<file path="src/rtl/keypad_player.sv">
// Plays a latched hex-digit sequence (plus optional enter) onto the lock
// keypad push-button lines; ports: hz100, reset, start, digits, count, send_enter -> pb, busy, done.
module keypad_player #(
  parameter int HOLD = 4,
  parameter int GAP  = 4
) (
  input  logic        hz100,
  input  logic        reset,
  input  logic        start,
  input  logic [31:0] digits,
  input  logic [3:0]  count,
  input  logic        send_enter,
  output logic [19:0] pb,
  output logic        busy,
  output logic        done
);

  typedef enum logic [1:0] {
    S_IDLE,
    S_PRESS,
    S_GAP,
    S_FIN
  } state_t;

  localparam logic [7:0] HOLD_LAST = 8'(HOLD - 1);
  localparam logic [7:0] GAP_LAST  = 8'(GAP - 1);

  state_t      state, state_n;
  logic [7:0]  cnt, cnt_n;
  logic [3:0]  left, left_n;
  logic [31:0] dig, dig_n;
  logic        ent, ent_n;
  logic [3:0]  clamp;

  logic [19:0] pb_n;
  logic        busy_n, done_n;
  logic [2:0]  idx;
  logic [3:0]  key;

  always_ff @(posedge hz100 or posedge reset) begin
    if (reset) begin
      state <= S_IDLE;
      cnt   <= '0;
      left  <= '0;
      dig   <= '0;
      ent   <= 1'b0;
      pb    <= '0;
      busy  <= 1'b0;
      done  <= 1'b0;
    end else begin
      state <= state_n;
      cnt   <= cnt_n;
      left  <= left_n;
      dig   <= dig_n;
      ent   <= ent_n;
      pb    <= pb_n;
      busy  <= busy_n;
      done  <= done_n;
    end
  end

  // left = keys still to play, including the one being pressed;
  // it drops when a press ends, so GAP knows whether more remain.
  always_comb begin
    clamp   = (count > 4'd8) ? 4'd8 : count;
    state_n = state;
    cnt_n   = cnt;
    left_n  = left;
    dig_n   = dig;
    ent_n   = ent;
    unique case (state)
      S_IDLE: begin
        if (start) begin
          dig_n   = digits;
          ent_n   = send_enter;
          left_n  = clamp + {3'b000, send_enter};
          cnt_n   = '0;
          state_n = (left_n == 4'd0) ? S_FIN : S_PRESS;
        end
      end
      S_PRESS: begin
        if (cnt == HOLD_LAST) begin
          cnt_n   = '0;
          left_n  = left - 4'd1;
          state_n = S_GAP;
        end else begin
          cnt_n = cnt + 8'd1;
        end
      end
      S_GAP: begin
        if (cnt == GAP_LAST) begin
          cnt_n   = '0;
          state_n = (left == 4'd0) ? S_FIN : S_PRESS;
        end else begin
          cnt_n = cnt + 8'd1;
        end
      end
      S_FIN: begin
        state_n = S_IDLE;
      end
    endcase
  end

  // Outputs are decoded from the next state so they can be registered
  // and still line up with the state they describe.
  // Enter is always the final key; digits before it go high to low.
  always_comb begin
    pb_n   = '0;
    busy_n = 1'b0;
    done_n = 1'b0;
    idx    = 3'(left_n - 4'd1 - {3'b000, ent_n});
    key    = dig_n[{idx, 2'b00} +: 4];
    unique case (state_n)
      S_PRESS: begin
        busy_n = 1'b1;
        if (ent_n && left_n == 4'd1) pb_n[16] = 1'b1;
        else pb_n = 20'd1 << key;
      end
      S_GAP: busy_n = 1'b1;
      S_FIN: done_n = 1'b1;
      S_IDLE: ;
    endcase
  end

endmodule
</file>
<file path="config.mk">
export PLATFORM = ihp-sg13g2
export DESIGN_NAME = keypad_player
export DESIGN_NICKNAME = d
export VERILOG_FILES = /design/src/rtl/keypad_player.sv
export SDC_FILE = /design/constraint.sdc
export NUM_CORES = 1
export LEC_CHECK = 0
export ABC_AREA = 1
export ABC_CLOCK_PERIOD_IN_PS = 3910
export BUFFER_PORTS_ARGS = -buffer_cell sg13g2_buf_2
export CORE_ASPECT_RATIO = 1.5
export CORE_MARGIN = 24
export CORE_UTILIZATION = 57
export CTS_CLUSTER_DIAMETER = 50
export DETAILED_ROUTE_END_ITERATION = 6
export PLACE_DENSITY = 0.94
export SYNTH_ARGS = -nofsm -noshare
export SYNTH_HDL_FRONTEND = slang
export SYNTH_SLANG_ARGS = --single-unit
</file>
<file path="constraint.sdc">
create_clock -name hz100 -period 3.91 [get_ports hz100]
set_input_delay 0.9775 -clock hz100 [delete_from_list [all_inputs] [get_ports hz100]]
set_output_delay 0.9775 -clock hz100 [all_outputs]
set_load 0.005 [all_outputs]
</file>
==> flow_summary.toml, run 1 <==
[critical_path]
cp.required_ps = 4100
start_kind = "input pin"
crit_fanout = 8
worstSetupPathType = "input pin to register"
critPathSlowestCell = "xnor2_1"
crit_arrival_ps = 2960
cp-end-kind = "register"
max_stage_delay_ps = 290
crit_chain = "buf_2 > inv_1 > nor2_2 > inv_4 > buf_1 > buf_1 > o21ai_1 > nand2_2 > xnor2_1 > inv_1 > nand3_1 > nand3_1 > nor3_1"

[clocking]
cts_resized = 0
postCtsHoldBufs = 0
clockBufferDepth = 2
htree_levels = 4
cts_tree = "done"
clkLatencyLatePin_ps = 330
cts_setup_buffers = 0
numCtsBuffers = 17
root_buffer = "buf_4"
cts.sinks = 66
path_clk_slew_ps = 30

[drt]
wl_per_cell_um = 22.10
remaining_drc_errors = 0
drt-pass1-iter-count = 4
ant_nets = 0
wl_um = 11110
first_iter_violations = 155
vias = 2869
via_per_inst = 5.704

[cells_and_area]
fin_cells = 503
drive_gt1_share_pct = 19.48
postLayoutCellArea_mm2 = 0.007067
area_delta_synth_final_pct = 17.89
antennaDiodeCount = 0
fin_nets = 531

[logic_synthesis]
synth.most_common_cell = "nand2_1"
synthCells = 401
ys_top_cells_by_area = "dfrbpq_1 54%, nand2_1 8.6%, nand3_1 7.0%"
yosys_warnings = 1
synth_top_area_cell = "dfrbpq_1"
synth.avg_cell_area_um2 = 14.95
synth.top_cells.by_count = "71 x nand2_1, 66 x dfrbpq_1, 51 x inv_1, 46 x nand3_1, 41 x o21ai_1"
synth-seq-cells = 66
yosysUniqueCellTypes = 30
synth_flop_cell = "dfrbpq_1"
yosys.area.top_type_share_pct = 53.93
synth_area_mm2 = 0.005995
yosysSeqAreaShare_pct = 53.93

[timing]
setup_viol = 0
finalHoldViolCount = 0
rsz0062_at_grt = "false"
finalClockSkew_ps = 4.150
slew_violations = 0
whs_ps = 303.9
max_freq_ghz = 0.3610
tightest_slew_ps = 322.1
slew_headroom_pct = 87.15
fanout_violations = 1
post-route-min-period_ps = 2770
finalSetupTns_ps = 0
fin_crit_sh_pct = 70.85

[floorplan]
core-area_mm2 = 0.01010
start_util_pct = 59.34
tap_cells = 0
ios = 62
num_rows = 32
die_y_um = 173.6
die_width_um = 131.7
fp.dieArea_mm2 = 0.02287

[global_route]
grt_start_max_net_pins = 17
antenna_found_initial = 0
track_usage_pct = 7.010
grt_overflow = 0
grt_pass1_wl_um = 17860
grt_pass1_vias = 2875

[place]
dpl.hpwl_um = 8916
place_congestion = 0.5223
portBuffers = 58
place_inst = 472
place_area_mm2 = 0.006599

[worst_hold_path]
hold_path.class = "register to register"

[outcome]
status = "finished with violations"
violations = "fanout limit"

[run]
maxCapViolations = 0
[final timing paths]
kind	cells after the start	start	slack, ps	endpoint
min in group asynchronous	2	reset	960	pb[16]
max	13	start	1140	pb[15]
min	2	cnt[1]	300	cnt[1]
max in group asynchronous	5	reset	2240	dig[27]
max reg2reg	13	state[1]	1540	pb[15]
min reg2reg	2	cnt[1]	300	cnt[1]
[layer usage]
layer / part of all wire [%] / vias up / wire length [um] / track usage, %
Metal1: - / 1512 / - / -
Metal5: 0.26 / - / 29 / 0
Metal3: 38 / 88 / 4235 / 9.687
Metal2: 56 / 1266 / 6228 / 19.08
Metal4: 5.6 / 3 / 621 / 0.3753
[cell type report]
cell class | count | area (um2)
repair buffers | 82 | 702.2
multi-input cells | 265 | 2321
inverters | 56 | 321.1
flip-flops and latches | 66 | 3233
clock buffers | 17 | 391.9
fillers | 496 | 3035
tie cells | 3 | 21.77
clock inverters | 14 | 76.20
[sequential cells by signal, summed over array words and instances (netlist names)]
| register | cells |
|---|---|
| cnt | 8 |
| ent | 1 |
| done | 1 |
| pb | 17 |
| dig | 32 |
| busy | 1 |
| state | 2 |
| left | 4 |
[stage by stage]
step	setup WS [ps]	utilization [%]
2_1_floorplan	1459	-
3_3_place_gp	970.1	65.32
3_5_place_dp	838.7	65.32
4_1_cts	1173	69.95
5_1_grt	949.6	69.95
6_report	1140	69.95
[placed cells by master (no fill, tap or decap), types with 3 or more instances in the layout]
cell	synthesis	layout
a21oi_1	9	9
buf_1	11	23
buf_2	1	59
buf_8	1	16
dfrbpq_1	66	66
inv_1	51	65
inv_2	3	3
nand2_1	71	71
nand2_2	8	8
nand2b_1	34	34
nand3_1	46	46
nand4_1	3	3
nor2_1	25	25
nor2_2	6	6
nor3_1	7	7
o21ai_1	41	41
tielo	1	3
[worst max-delay path, delay by kind of cell]
family	cells	cell delay (ps)
simple gates	5	850
buf+inv	6	640
xor+xnor	1	290
compound gates	1	200
[kinds of logic after synthesis]
| group | count (synthesis) | synth area share, % |
|---|---|---|
| AND/OR/NAND/NOR | 208 | 29.45 |
| buffers and inverters | 69 | 7.234 |
| flip-flops | 66 | 53.93 |
| AO/OA/AOI/OAI | 53 | 8.232 |
| XOR/XNOR | 3 | 0.7264 |
| multiplexers | 1 | 0.3027 |
| other | 1 | 0.1211 |
Power of run 1 is left out: the tool's default activity adds up to more than one toggle a clock period on the data nets, which glitch-free logic cannot reach.
==> inputs of run 2 (changes only) <==
--- a/config.mk
+++ b/config.mk
@@ -6,14 +6,14 @@
 export NUM_CORES = 1
 export LEC_CHECK = 0
 export ABC_AREA = 1
-export ABC_CLOCK_PERIOD_IN_PS = 3910
+export ABC_CLOCK_PERIOD_IN_PS = 2700
 export BUFFER_PORTS_ARGS = -buffer_cell sg13g2_buf_2
 export CORE_ASPECT_RATIO = 1.5
 export CORE_MARGIN = 24
-export CORE_UTILIZATION = 57
+export CORE_UTILIZATION = 56
 export CTS_CLUSTER_DIAMETER = 50
 export DETAILED_ROUTE_END_ITERATION = 6
-export PLACE_DENSITY = 0.94
+export PLACE_DENSITY = 0.93
 export SYNTH_ARGS = -nofsm -noshare
 export SYNTH_HDL_FRONTEND = slang
 export SYNTH_SLANG_ARGS = --single-unit
==> constraint.sdc (replaced) <==
create_clock -name hz100 -period 2.7 [get_ports hz100]
set_input_delay 0.675 -clock hz100 [delete_from_list [all_inputs] [get_ports hz100]]
set_output_delay 0.675 -clock hz100 [all_outputs]
set_load 0.005 [all_outputs]
==> flow_summary.toml, run 2 (synthesized netlist as in run 1, its figures left out) <==
[place]
dpl.hpwl_um = 9065
portBuffers = 58
place_congestion = 0.5105

[drt]
first_iter_violations = 171
wl_per_cell_um = 22.41
vias = 2919
wl_um = 11340
ant_nets = 0
via_per_inst = 5.769
drt-pass1-iter-count = 4
remaining_drc_errors = 0

[critical_path]
start_kind = "input pin"
worstSetupPathType = "input pin to register"
critPathSlowestCell = "nor2_2"
crit_chain = "buf_2 > inv_1 > nor2_2 > inv_4 > buf_1 > buf_1 > buf_1 > buf_1 > nand2b_1 > o21ai_1 > nand2_1 > nand3_1 > nand2_1 > nand2_1 > nand2_1 > nand3_1 > nor2_1"
cp-end-kind = "register"
cp_top_family = "simple AND/OR/NAND/NOR gates"
max_stage_delay_ps = 190
crit_arrival_ps = 2420
crit_fanout = 8
crit_buf_inv = 7
cp.required_ps = 2890

[floorplan]
die_width_um = 132.5
fp.dieArea_mm2 = 0.02315
core-area_mm2 = 0.01022
ios = 62
tap_cells = 0
num_rows = 32
die_y_um = 174.7
start_util_pct = 58.66

[cells_and_area]
largest_reg_flops = 32
final_common_cell = "nand2_1"
layout_common_cells = "71 x nand2_1, 66 x dfrbpq_1, 65 x inv_1, 59 x buf_2, 46 x nand3_1"
max_flop_register = "dig"
antennaDiodeCount = 0
area_delta_synth_final_pct = 18.25
reg.largest.list = "dig: 32 flops, pb: 17 flops, cnt: 8 flops"
drive_gt1_share_pct = 19.37
fin_nets = 534

[timing]
finalSetupTns_ps = 0
fanout_violations = 1
setup_viol = 0
tightest_slew_ps = 301.7
rsz0062_at_grt = "false"
finalClockSkew_ps = 2.851
max_freq_ghz = 0.4477
post-route-min-period_ps = 2234
finalHoldViolCount = 0
fin_crit_sh_pct = 82.73
slew_headroom_pct = 87.97
slew_violations = 0

[clocking]
numCtsBuffers = 17
cts_setup_buffers = 0
clockBufferDepth = 2
postCtsHoldBufs = 0
clkLatencyLatePin_ps = 330
root_buffer = "buf_4"
cts.sinks = 66
path_clk_slew_ps = 30
cts_resized = 0
cts_tree = "done"
htree_levels = 4

[global_route]
track_usage_pct = 6.960
grt_pass1_wl_um = 17660
antenna_found_initial = 0
grt_overflow = 0
grt_pass1_vias = 2820
grt_start_max_net_pins = 17

[outcome]
violations = "fanout limit"
status = "finished with violations"

[worst_hold_path]
hold_path.class = "register to register"

[run]
maxCapViolations = 0
[run 2: cell count changes in the layout (fill, tap and decap cells not counted), sizes merged]
cell	previous run	this run
buf	99	102
[run 2: path summary, 6_finish.rpt]
kind                       startpoint       to  slack (ps)  depth (start not counted)
setup / recovery                start   pb[13]         470                         17
hold / removal                 cnt[7]   cnt[7]         290                          1
setup reg to reg             state[1]   pb[13]         570                         17
hold reg to reg                cnt[7]   cnt[7]         290                          1
max in group asynchronous       reset  left[2]        1440                          5
min in group asynchronous       reset  dig[10]         690                          2
[run 2: through the flow]
step           hold WS (ps)  instances  util [%]  setup WS, ps  area (um2)
4_1_cts               298.0        506     69.37         511.9        7089
6_report              290.6        506     69.37         466.3        7089
3_3_place_gp          275.6        475     64.79         207.0        6621
5_1_grt               309.7        506     69.37         282.8        7089
2_1_floorplan         262.3        403         -         551.5        6009
3_5_place_dp          287.4        475     64.79         173.1        6621
[run 2: layout make-up]
| type | instances | area [um2] |
|---|---|---|
| clock inverter | 14 | 76.20 |
| tie | 3 | 21.77 |
| multi-input combinational | 265 | 2321 |
| inverter | 56 | 321.1 |
| clock buffer | 17 | 391.9 |
| timing repair buffer | 85 | 723.9 |
| fill | 510 | 3130 |
| sequential | 66 | 3233 |
[run 2: layer usage]
metal,vias to the layer above,wire [um],track usage (%)
Metal5,-,0,0
Metal2,1294,6493,19.20
Metal4,0,582,0.07876
Metal1,1522,-,-
Metal3,103,4264,9.646
Power of run 2 is left out for the same reason.
==> inputs of run 3 (changes only) <==
==> config.mk (replaced) <==
export PLATFORM = ihp-sg13g2
export DESIGN_NAME = keypad_player
export DESIGN_NICKNAME = d
export VERILOG_FILES = /design/src/rtl/keypad_player.sv
export SDC_FILE = /design/constraint.sdc
export NUM_CORES = 1
export LEC_CHECK = 0
export ABC_AREA = 0
export ABC_CLOCK_PERIOD_IN_PS = 1900
export BUFFER_PORTS_ARGS = -buffer_cell sg13g2_buf_2
export CORE_ASPECT_RATIO = 1.5
export CORE_MARGIN = 24
export CORE_UTILIZATION = 51
export CTS_CLUSTER_DIAMETER = 50
export DETAILED_ROUTE_END_ITERATION = 6
export PLACE_DENSITY = 0.88
export SYNTH_ARGS = -nofsm -noshare
export SYNTH_HDL_FRONTEND = slang
export SYNTH_SLANG_ARGS = --single-unit
==> constraint.sdc (replaced) <==
create_clock -name hz100 -period 1.9 [get_ports hz100]
set_input_delay 0.475 -clock hz100 [delete_from_list [all_inputs] [get_ports hz100]]
set_output_delay 0.475 -clock hz100 [all_outputs]
set_load 0.005 [all_outputs]
==> flow_summary.toml, run 3 <==
[clocking]
postCtsHoldBufs = 0
numCtsBuffers = 17
cts_tree = "done"
clkLatencyLatePin_ps = 330
root_buffer = "buf_4"
cts.sinks = 66
path_clk_slew_ps = 30
htree_levels = 4
clockBufferDepth = 2

[cells_and_area]
drive_gt1_share_pct = 23.03
antennaDiodeCount = 0
multiInputGateArea_mm2 = 0.002941
layout_common_cells = "84 x buf_1, 74 x buf_2, 66 x dfrbpq_1, 33 x nand2_1, 32 x mux2_1"
seq_area_mm2 = 0.003233
area_delta_synth_final_pct = 29.37
largest_reg_flops = 32
max_flop_register = "dig"
reg.largest.list = "dig: 32 flops, pb: 17 flops, cnt: 8 flops"
fin_cells = 534
final_common_cell = "buf_1"
fin_nets = 562
fillers = 529
final_util_pct = 68.66

[drt]
vias = 3366
first_iter_violations = 247
ant_nets = 0
remaining_drc_errors = 0
wl_per_cell_um = 25.36
via_per_inst = 6.303
drt-pass1-iter-count = 5
wl_um = 13540

[timing]
setup_viol = 16
fin_crit_sh_pct = 103.9
post-route-min-period_ps = 1973
rsz0062_at_grt = "true"
fanout_violations = 1
slew_headroom_pct = 90.59
fin_ws_ps = -73.30
whs_ps = 330.3
slew_violations = 0
max_freq_ghz = 0.5068
finalHoldViolCount = 0
finalClockSkew_ps = 4.455
tightest_slew_ps = 235.8

[place]
dpl.hpwl_um = 10410
place_inst = 493
preCtsSetupSlack_ps = -193.0
place_congestion = 0.4978
portBuffers = 58

[critical_path]
cp.required_ps = 2100
crit_arrival_ps = 2170
critPathSlowestCell = "mux4_1"
max_stage_delay_ps = 250
crit_chain = "or4_1 > nor4_2 > buf_2 > buf_1 > a221oi_1 > nand2_2 > buf_8 > buf_16 > mux4_1 > nand2_2 > a22oi_1 > nand2b_2 > nor2_1"
cp_top_family = "simple AND/OR/NAND/NOR gates"
cp-end-kind = "register"
worstSetupPathType = "register to register"
crit_fanout = 4
crit_buf_inv = 4
cp_common_cell = "nand2_2"
start_kind = "register"

[power_and_ir_drop]
ir_worst_vdd_uv = 11300
pwr_density_cell_mw_per_mm2 = 849.3
p_leak_uw = 0.3067
finalPower_uw = 7073

[logic_synthesis]
synth.most_common_cell = "dfrbpq_1"
yosysSeqAreaShare_pct = 50.23
synth_flop_cell = "dfrbpq_1"
synth.avg_cell_area_um2 = 18.24
yosysUniqueCellTypes = 36
ys_top_cells_by_area = "dfrbpq_1 50%, mux2_1 9.0%, nand2_1 4.2%"
yosys_warnings = 1
synth-seq-cells = 66
synthCells = 353
yosys.area.top_type_share_pct = 50.23
synth_area_mm2 = 0.006437
synth_top_area_cell = "dfrbpq_1"
synth.top_cells.by_count = "66 x dfrbpq_1, 37 x nand2_1, 32 x mux2_1, 30 x nor2_1, 15 x nand4_1"

[global_route]
grt_pass1_wl_um = 21400
antenna_found_initial = 0
track_usage_pct = 7.447
grt_pass1_vias = 3248
grt_start_max_net_pins = 17
grt_overflow = 0

[run]
maxCapViolations = 0

[worst_hold_path]
hold_path.class = "register to register"

[floorplan]
tap_cells = 0
start_util_pct = 53.07
core-area_mm2 = 0.01213
ios = 62
fp.dieArea_mm2 = 0.02593
die_y_um = 185.6
num_rows = 35
die_width_um = 139.7

[outcome]
violations = "fanout limit, setup timing"
status = "finished with violations"
-- run 3: final timing paths --
check                      startpoint  slack [ps]  depth (start not counted)  endpoint
max                            cnt[4]         -70                         13     pb[2]
min                            dig[2]         330                          1    dig[2]
max reg2reg                    cnt[4]         -70                         13     pb[2]
min reg2reg                    dig[2]         330                          1    dig[2]
max in group asynchronous       reset        1030                          4   dig[23]
min in group asynchronous       reset         440                          2   dig[21]
-- run 3: logic make-up (layout without fill, tap and decap cells) --
| family | Yosys count | after routing | share of synthesized area [%] |
|---|---|---|---|
| other | 1 | 3 | 0.1127 |
| AND/OR/NAND/NOR | 152 | 152 | 21.45 |
| flip-flops | 66 | 66 | 50.23 |
| AO/OA/AOI/OAI | 51 | 51 | 8.535 |
| XOR/XNOR | 10 | 10 | 2.255 |
| buffers and inverters | 35 | 214 | 4.848 |
| multiplexers | 38 | 38 | 12.57 |
-- run 3: power breakdown --
group	internal (uW)	switching, uW
registers	2600	139
logic	1640	1640
clock network	656	393
-- run 3: worst reg2reg max path: cells and delay by family (launching register included) --
| family | cells | stage delay (ps) |
|---|---|---|
| buffers and inverters | 4 | 370 |
| AND/OR/NAND/NOR | 6 | 820 |
| AO/OA/AOI/OAI | 2 | 200 |
| multiplexers | 1 | 250 |
| flip-flops | 1 | 180 |
-- run 3: layout make-up --
| class | count | area share, % |
|---|---|---|
| flip-flops and latches | 66 | 38.82 |
| multi-input cells | 251 | 35.32 |
| repair buffers | 169 | 18.65 |
| clock buffers | 17 | 4.706 |
| inverters | 14 | 1.329 |
| clock inverters | 14 | 0.9150 |
| tie cells | 3 | 0.2614 |
-- run 3: what timing repair did --
action | in CTS | in global routing
setup endpoints to repair | 16 | 17
pin swaps | 17 | 14
gates resized for setup | 10 | 10
setup buffers | 8 | 2
cloned | 0 | 0
-- run 3: per-stage QoR --
step	setup TNS [ps]	instance area, um2
after floorplan	-114.7	6452
after global placement	-1413	7671
after detailed placement	-2421	7671
after CTS	-369.9	8257
after global routing	-2742	8328
final	-901.2	8328
-- run 3: routing by layer --
metal   vias to the layer above  share of wire [%]  global-route usage (%)  wire [um]
Metal1                     1667                  -                       -          -
Metal2                     1540                 57                   21.93       7705
Metal3                      157                 35                   8.841       4750
Metal4                        2                8.0                  0.8324       1078
Metal5                        -              0.052                       0          7
No activity file was read; power rests on OpenSTA's default activity.
